<file path="src/rtl/hazard_unit_pkg.sv">
// Shared definitions for the pipeline hazard controller: default widths and
// the hazard FSM state encoding.
package hazard_unit_pkg;

   // Register index width of the core (architectural register file of 32).
   localparam int REG_NUM_WIDTH_DEF = 5;

   // Default width of the stall/flush performance counters.
   localparam int CNT_WIDTH_DEF = 16;

   // Hazard FSM states; encodings are shared with debug tooling.
   typedef enum logic [1:0] {
      HZ_RUN     = 2'd0,
      HZ_LDSTALL = 2'd1,
      HZ_MEMWAIT = 2'd2
   } hz_state_e;

endpackage

</file>
<file path="src/rtl/hazard_unit_sat_counter.sv">
// Saturating event counter: counts cycles with en=1 and sticks at all-ones.
module sat_counter #(
   parameter int CNT_WIDTH = 16
) (
   input  logic                 clk,
   input  logic                 reset,
   input  logic                 en,
   output logic [CNT_WIDTH-1:0] count
);

   logic [CNT_WIDTH-1:0] r_count;

   // Count enabled cycles, holding at the maximum value instead of wrapping.
   always_ff @(posedge clk) begin
      if (reset) begin
         r_count <= '0;
      end else if (en && (r_count != '1)) begin
         r_count <= r_count + CNT_WIDTH'(1);
      end
   end

   assign count = r_count;

endmodule

</file>
<file path="src/rtl/hazard_unit.sv">
// Pipeline hazard controller for the 5-stage core. Detects load-use hazards,
// taken-branch redirects and data-memory wait states, and produces the
// stall / flush / freeze controls for PC, IF/ID and ID/EX.
module hazard_unit
   import hazard_unit_pkg::*;
#(
   parameter int REG_NUM_WIDTH = REG_NUM_WIDTH_DEF,
   parameter int CNT_WIDTH     = CNT_WIDTH_DEF
) (
   input  logic                     clk,
   input  logic                     reset,
   input  logic [REG_NUM_WIDTH-1:0] idReadNum0,
   input  logic [REG_NUM_WIDTH-1:0] idReadNum1,
   input  logic [REG_NUM_WIDTH-1:0] idWriteNum,
   input  logic                     idIsLoad,
   input  logic                     idValid,
   input  logic                     exBranchTaken,
   input  logic                     memReq,
   input  logic                     memReady,
   output logic                     stallPC,
   output logic                     stallIFID,
   output logic                     flushIFID,
   output logic                     flushIDEX,
   output logic                     freezeAll,
   output logic [CNT_WIDTH-1:0]     stallCount,
   output logic [CNT_WIDTH-1:0]     flushCount
);

   logic [REG_NUM_WIDTH-1:0] r_exRd;
   logic [REG_NUM_WIDTH-1:0] r_memRd;
   logic                     r_exLd;
   hz_state_e                r_state;
   hz_state_e                w_stateNext;
   logic                     w_loadUse;
   logic                     w_memWait;
   logic                     w_unused_memRd;

   // Register x0 never creates a hazard; a doubled source is still one hazard.
   assign w_loadUse = r_exLd && (r_exRd != '0) && idValid &&
                      ((r_exRd == idReadNum0) || (r_exRd == idReadNum1));

   assign w_memWait = memReq && !memReady;

   // The MEM-stage destination is tracked for the core's view of the pipe but
   // no hazard term consumes it yet.
   assign w_unused_memRd = ^r_memRd;

   // Shadow of EX and MEM destinations; holds while the whole pipe is frozen.
   always_ff @(posedge clk) begin
      if (reset) begin
         r_exRd  <= '0;
         r_exLd  <= 1'b0;
         r_memRd <= '0;
      end else if (!freezeAll) begin
         r_exRd  <= (flushIDEX || !idValid) ? '0 : idWriteNum;
         r_exLd  <= (flushIDEX || !idValid) ? 1'b0 : idIsLoad;
         r_memRd <= r_exRd;
      end
   end

   // FSM state register.
   always_ff @(posedge clk) begin
      if (reset) begin
         r_state <= HZ_RUN;
      end else begin
         r_state <= w_stateNext;
      end
   end

   // FSM next state: memory wait dominates; a load-use stall lasts one cycle.
   always_comb begin
      w_stateNext = r_state;
      case (r_state)
         HZ_RUN: begin
            if (w_memWait) begin
               w_stateNext = HZ_MEMWAIT;
            end else if (w_loadUse && !exBranchTaken) begin
               w_stateNext = HZ_LDSTALL;
            end else begin
               w_stateNext = HZ_RUN;
            end
         end
         HZ_LDSTALL: w_stateNext = w_memWait ? HZ_MEMWAIT : HZ_RUN;
         HZ_MEMWAIT: w_stateNext = w_memWait ? HZ_MEMWAIT : HZ_RUN;
         default:    w_stateNext = HZ_RUN;
      endcase
   end

   // Output decode by priority memWait > branch > load-use; all low in reset.
   always_comb begin
      stallPC   = 1'b0;
      stallIFID = 1'b0;
      flushIFID = 1'b0;
      flushIDEX = 1'b0;
      freezeAll = 1'b0;
      if (!reset) begin
         if (w_memWait) begin
            freezeAll = 1'b1;
            stallPC   = 1'b1;
            stallIFID = 1'b1;
         end else if (exBranchTaken) begin
            // The ID instruction is squashed, so a coincident load-use is moot.
            flushIFID = 1'b1;
            flushIDEX = 1'b1;
         end else if (w_loadUse) begin
            stallPC   = 1'b1;
            stallIFID = 1'b1;
            flushIDEX = 1'b1;
         end
      end
   end

   sat_counter #(
      .CNT_WIDTH (CNT_WIDTH)
   ) u_stall_cnt (
      .clk   (clk),
      .reset (reset),
      .en    (stallPC),
      .count (stallCount)
   );

   sat_counter #(
      .CNT_WIDTH (CNT_WIDTH)
   ) u_flush_cnt (
      .clk   (clk),
      .reset (reset),
      .en    (flushIFID),
      .count (flushCount)
   );

endmodule

</file>
<file path="config.mk">
export PLATFORM = ihp-sg13g2
export DESIGN_NAME = hazard_unit
export DESIGN_NICKNAME = d
export VERILOG_FILES = /design/src/rtl/hazard_unit_pkg.sv /design/src/rtl/hazard_unit_sat_counter.sv /design/src/rtl/hazard_unit.sv
export SDC_FILE = /design/constraint.sdc
export NUM_CORES = 1
export LEC_CHECK = 0
export BUFFER_PORTS_ARGS = -buffer_cell sg13g2_buf_2
export CORE_ASPECT_RATIO = 0.8
export CORE_UTILIZATION = 40
export DETAILED_ROUTE_END_ITERATION = 10
export PLACE_DENSITY = 0.59
export SYNTH_ARGS = -nofsm -noshare
export SYNTH_HDL_FRONTEND = slang
export SYNTH_HIERARCHICAL = 1
export SYNTH_SLANG_ARGS = --single-unit
</file>
<file path="constraint.sdc">
create_clock -name clk -period 4.9 [get_ports clk]
set_input_delay 1.225 -clock clk [delete_from_list [all_inputs] [get_ports clk]]
set_output_delay 1.225 -clock clk [all_outputs]
set_load 0.01 [all_outputs]
</file>
==> flow_summary.json <==
{
  "status": "completed",
  "routed_wl_um": 8480,
  "overall_global_routing_usage_pct": 6.30,
  "cp_data_arrival_time_ps": 2240,
  "finalPower_mw": 0.605,
  "worst_setup_path_start_kind": "input pin",
  "cap_viol_max_count": 0,
  "path_class_of_the_lowest_slack_min_delay_path": "flip-flop to flip-flop",
  "portion_of_the_post_synthesis_area_used_by_sequential_elements_pct": 44.0,
  "yosysWarningCount": 5,
  "cells_along_the_critical_path": "buf_2 > xor2_1 > nor3_2 > a22oi_1 > o21ai_1 > buf_2",
  "r2r.worst_path.cells": 8,
  "cts-root-to-sink-buffers": 2,
  "antenna_cells": 0,
  "place.gp.congestion": 0.521,
  "r2r_setup_slack_ps": 3000,
  "final-seq-area_sq_um": 1860,
  "number_of_buffers_inserted_by_port_buffering": 58,
  "ir_worst_vdd_mv": 1.75,
  "vias": 2213,
  "maxClockFrequency_ghz": 0.289,
  "design.core.area_sq_um": 9930,
  "critPathCaptureType": "output pin",
  "synth_area_leaders": "sg13g2_dfrbpq_1 (44%), sg13g2_a21oi_1 (5.2%), sg13g2_o21ai_1 (4.9%)",
  "areaGrowthSynthToFinish_pct": 21.9,
  "worstPathMaxFanout": 7,
  "detailed_place_hpwl_um": 6570,
  "hold_buffers": 0,
  "finalSetupViolations": 0,
  "number_of_rows_created_at_floorplan": 23,
  "share_of_post_route_cells_with_drive_strength_above_1_pct": 22.3,
  "number_of_clock_buffers_inserted_by_tritoncts": 9,
  "die_extent_in_y_um": 127,
  "yosysUniqueCellTypes": 32,
  "timing.slew.headroom_pct": 86.8,
  "fin_setup_tns_ps": 0,
  "layout_utilization_pct": 51.9,
  "antenna_violations_before_repair": 0,
  "critical_path.top_delay_family": "compound AO/OA/AOI/OAI gates",
  "cts_root_cell": "sg13g2_buf_4",
  "critical_path.n_buffers_inverters": 2,
  "io_pins": 59,
  "max_stage_delay_ps": 310,
  "final.min_clock_period_ps": 3460,
  "filler_cell_count": 589,
  "die_width_um": 150,
  "critPathKind": "input pin to output pin",
  "drv_fanout": 0,
  "hold_viol_final": 0,
  "worst_pin_slew_ps": 331,
  "setup_repair_after_global_routing_missed_its_margin": "false",
  "routed_via_density": 5.95,
  "synth-seq-cells": 38,
  "number_of_instances_resized_during_post_cts_repair": 0,
  "grt_start_max_net_pins": 9,
  "number_of_max_slew_violations_in_the_final_report": 0,
  "post-route-period-util_pct": 70.7,
  "syn_area_per_cell_sq_um": 15.8,
  "start_util_pct": 42.6,
  "timing.critical_path.to": "stallIFID",
  "multiInputGateArea_sq_um": 2220,
  "drc": 0,
  "critPathMostFrequentCell": "sg13g2_buf_2",
  "wire_length_of_the_first_global_routing_pass_um": 13500,
  "routedWlPerCell_um": 22.8,
  "drt_iter0_markers": 176,
  "worstSkewPairLatency_ps": 230,
  "cts.sinks": 38,
  "cts_htree_levels": 3,
  "synthDominantCellAreaShare_pct": 44.0,
  "timing.critical_path.required_ps": 3670,
  "power.density_nw_per_um2": 117,
  "dp_cells": 361,
  "startpoint": "idReadNum0[1]",
  "path_depth": 6,
  "floorplan.die_area_sq_um": 19000,
  "leakagePower_nw": 316,
  "post_cts_setup_buffer_count": 0,
  "crit_slowest_cell": "sg13g2_o21ai_1",
  "netlist_instances": 267,
  "first_pass_iters": 4,
  "vias_in_the_first_global_route": 2280,
  "finalNetCount": 394,
  "start_of_the_worst_register_to_register_path": "r_exRd[4]",
  "drtAntennaViolNets": 0,
  "clk_pin_slew_ps": 40,
  "netlist.top_cell.by_area": "sg13g2_dfrbpq_1",
  "syn-cell-area_sq_um": 4230,
  "n_tap_cell": 0,
  "final.setup_skew_ps": 5.43,
  "worstReg2RegEnd": "u_stall_cnt/count[9]",
  "cts_tree": "done",
  "layout.cells.non_filler": 372,
  "overflow": 0
}
==> final cells by class <==
cell class	instances	share of cell area [%]
Clock buffer	9	2.54
Clock inverter	2	0.211
Inverter	14	1.48
Multi-Input combinational cell	206	43.1
Sequential cell	38	36.1
Tie cell	38	5.35
Timing Repair Buffer	65	11.2
==> kinds of logic after synthesis <==
| group | count (synthesis) | synth area share (%) |
|---|---|---|
| AO/OA/AOI/OAI | 62 | 14.5 |
| buffers and inverters | 20 | 2.92 |
| other | 3 | 0.515 |
| XOR/XNOR | 10 | 3.43 |
| flip-flops | 38 | 44.0 |
| AND/OR/NAND/NOR | 128 | 32.0 |
| multiplexers | 6 | 2.58 |
==> per-layer routing <==
layer | wire, um | vias up | share of wire [%] | track usage, %
Metal3 | 4050 | 29 | 48 | 11.2
Metal2 | 4310 | 1003 | 51 | 14.2
Metal1 | - | 1179 | - | -
Metal5 | 20 | - | 0.24 | 0
Metal4 | 99 | 2 | 1.2 | 0
==> power breakdown <==
group          internal (mW)  switching, mW  total [mW]
clock                 0.0685         0.0717       0.140
sequential             0.423        0.00348       0.427
combinational         0.0151         0.0221      0.0372
==> through the flow <==
step	area, sq um	hold slack, ps	setup WS, ps
after floorplan	4480	309	1630
after global placement	5010	307	1460
after detailed placement	5010	305	1410
after CTS	5150	321	1410
after global routing	5150	356	1330
final	5150	318	1440
==> how the worst min path moves through the flow <==
stage,from,to,cells after the start
6_report,u_flush_cnt/count[10],u_flush_cnt/count[10],2
5_1_grt,u_flush_cnt/count[10],u_flush_cnt/count[10],2
4_1_cts,u_flush_cnt/count[10],u_flush_cnt/count[10],2
3_5_place_dp,u_flush_cnt/count[10],u_flush_cnt/count[10],2
3_3_place_gp,u_flush_cnt/count[10],u_flush_cnt/count[10],2
2_1_floorplan,u_flush_cnt/count[10],u_flush_cnt/count[10],2
==> flip-flops by register name (all words and copies together), names as in the netlist <==
register,cells
u_stall_cnt/count,16
r_exLd,1
r_exRd,5
u_flush_cnt/count,16
==> synth_stat cells <==
cell type / number
sg13g2_a21o_1: 2
sg13g2_a21oi_1: 24
sg13g2_a221oi_1: 6
sg13g2_a22oi_1: 7
sg13g2_and2_1: 9
sg13g2_and3_1: 4
sg13g2_and4_1: 6
sg13g2_buf_1: 4
sg13g2_buf_2: 2
sg13g2_dfrbpq_1: 38
sg13g2_inv_1: 14
sg13g2_mux2_1: 6
sg13g2_nand2_1: 9
sg13g2_nand2_2: 2
sg13g2_nand2b_1: 8
sg13g2_nand3_1: 14
sg13g2_nand3b_1: 8
sg13g2_nand4_1: 10
sg13g2_nor2_1: 13
sg13g2_nor2_2: 2
sg13g2_nor2b_1: 8
sg13g2_nor2b_2: 2
sg13g2_nor3_1: 10
sg13g2_nor3_2: 6
sg13g2_nor4_1: 4
sg13g2_nor4_2: 2
sg13g2_o21ai_1: 23
sg13g2_or3_1: 8
sg13g2_or3_2: 2
sg13g2_or4_1: 1
sg13g2_tiehi: 3
sg13g2_xor2_1: 10
==> worst reg2reg max path: cells and delay by family, from the launching register on <==
family	cells	stage delay, ps
AND/OR/NAND/NOR	4	810
flip-flops	1	230
AO/OA/AOI/OAI	2	450
multiplexers	1	160
XOR/XNOR	1	140
==> layout by cell type, fill, tap and decap left out <==
| cell | n |
|---|---|
| sg13g2_buf_1 | 7 |
| sg13g2_nor2_1 | 13 |
| sg13g2_nor3_2 | 6 |
| sg13g2_a21oi_1 | 24 |
| sg13g2_a22oi_1 | 7 |
| sg13g2_or3_1 | 8 |
| sg13g2_nor4_1 | 4 |
| sg13g2_nand2b_1 | 8 |
| sg13g2_nand2_2 | 2 |
| sg13g2_nor4_2 | 2 |
| sg13g2_nor2_2 | 2 |
| sg13g2_nand3_1 | 14 |
| sg13g2_a221oi_1 | 6 |
| sg13g2_mux2_1 | 6 |
| sg13g2_and4_1 | 6 |
| sg13g2_buf_2 | 58 |
| sg13g2_and3_1 | 4 |
| sg13g2_nor3_1 | 10 |
| sg13g2_or3_2 | 2 |
| sg13g2_and2_1 | 9 |
| sg13g2_xor2_1 | 10 |
| sg13g2_dfrbpq_1 | 38 |
| sg13g2_tiehi | 38 |
| sg13g2_o21ai_1 | 23 |
| sg13g2_nor2b_2 | 2 |
| sg13g2_nand4_1 | 10 |
| sg13g2_buf_4 | 9 |
| sg13g2_nand2_1 | 9 |
| sg13g2_or4_1 | 1 |
| sg13g2_inv_1 | 16 |
| sg13g2_nand3b_1 | 8 |
| sg13g2_nor2b_1 | 8 |
| sg13g2_a21o_1 | 2 |
(Power assumes the default switching activity.)
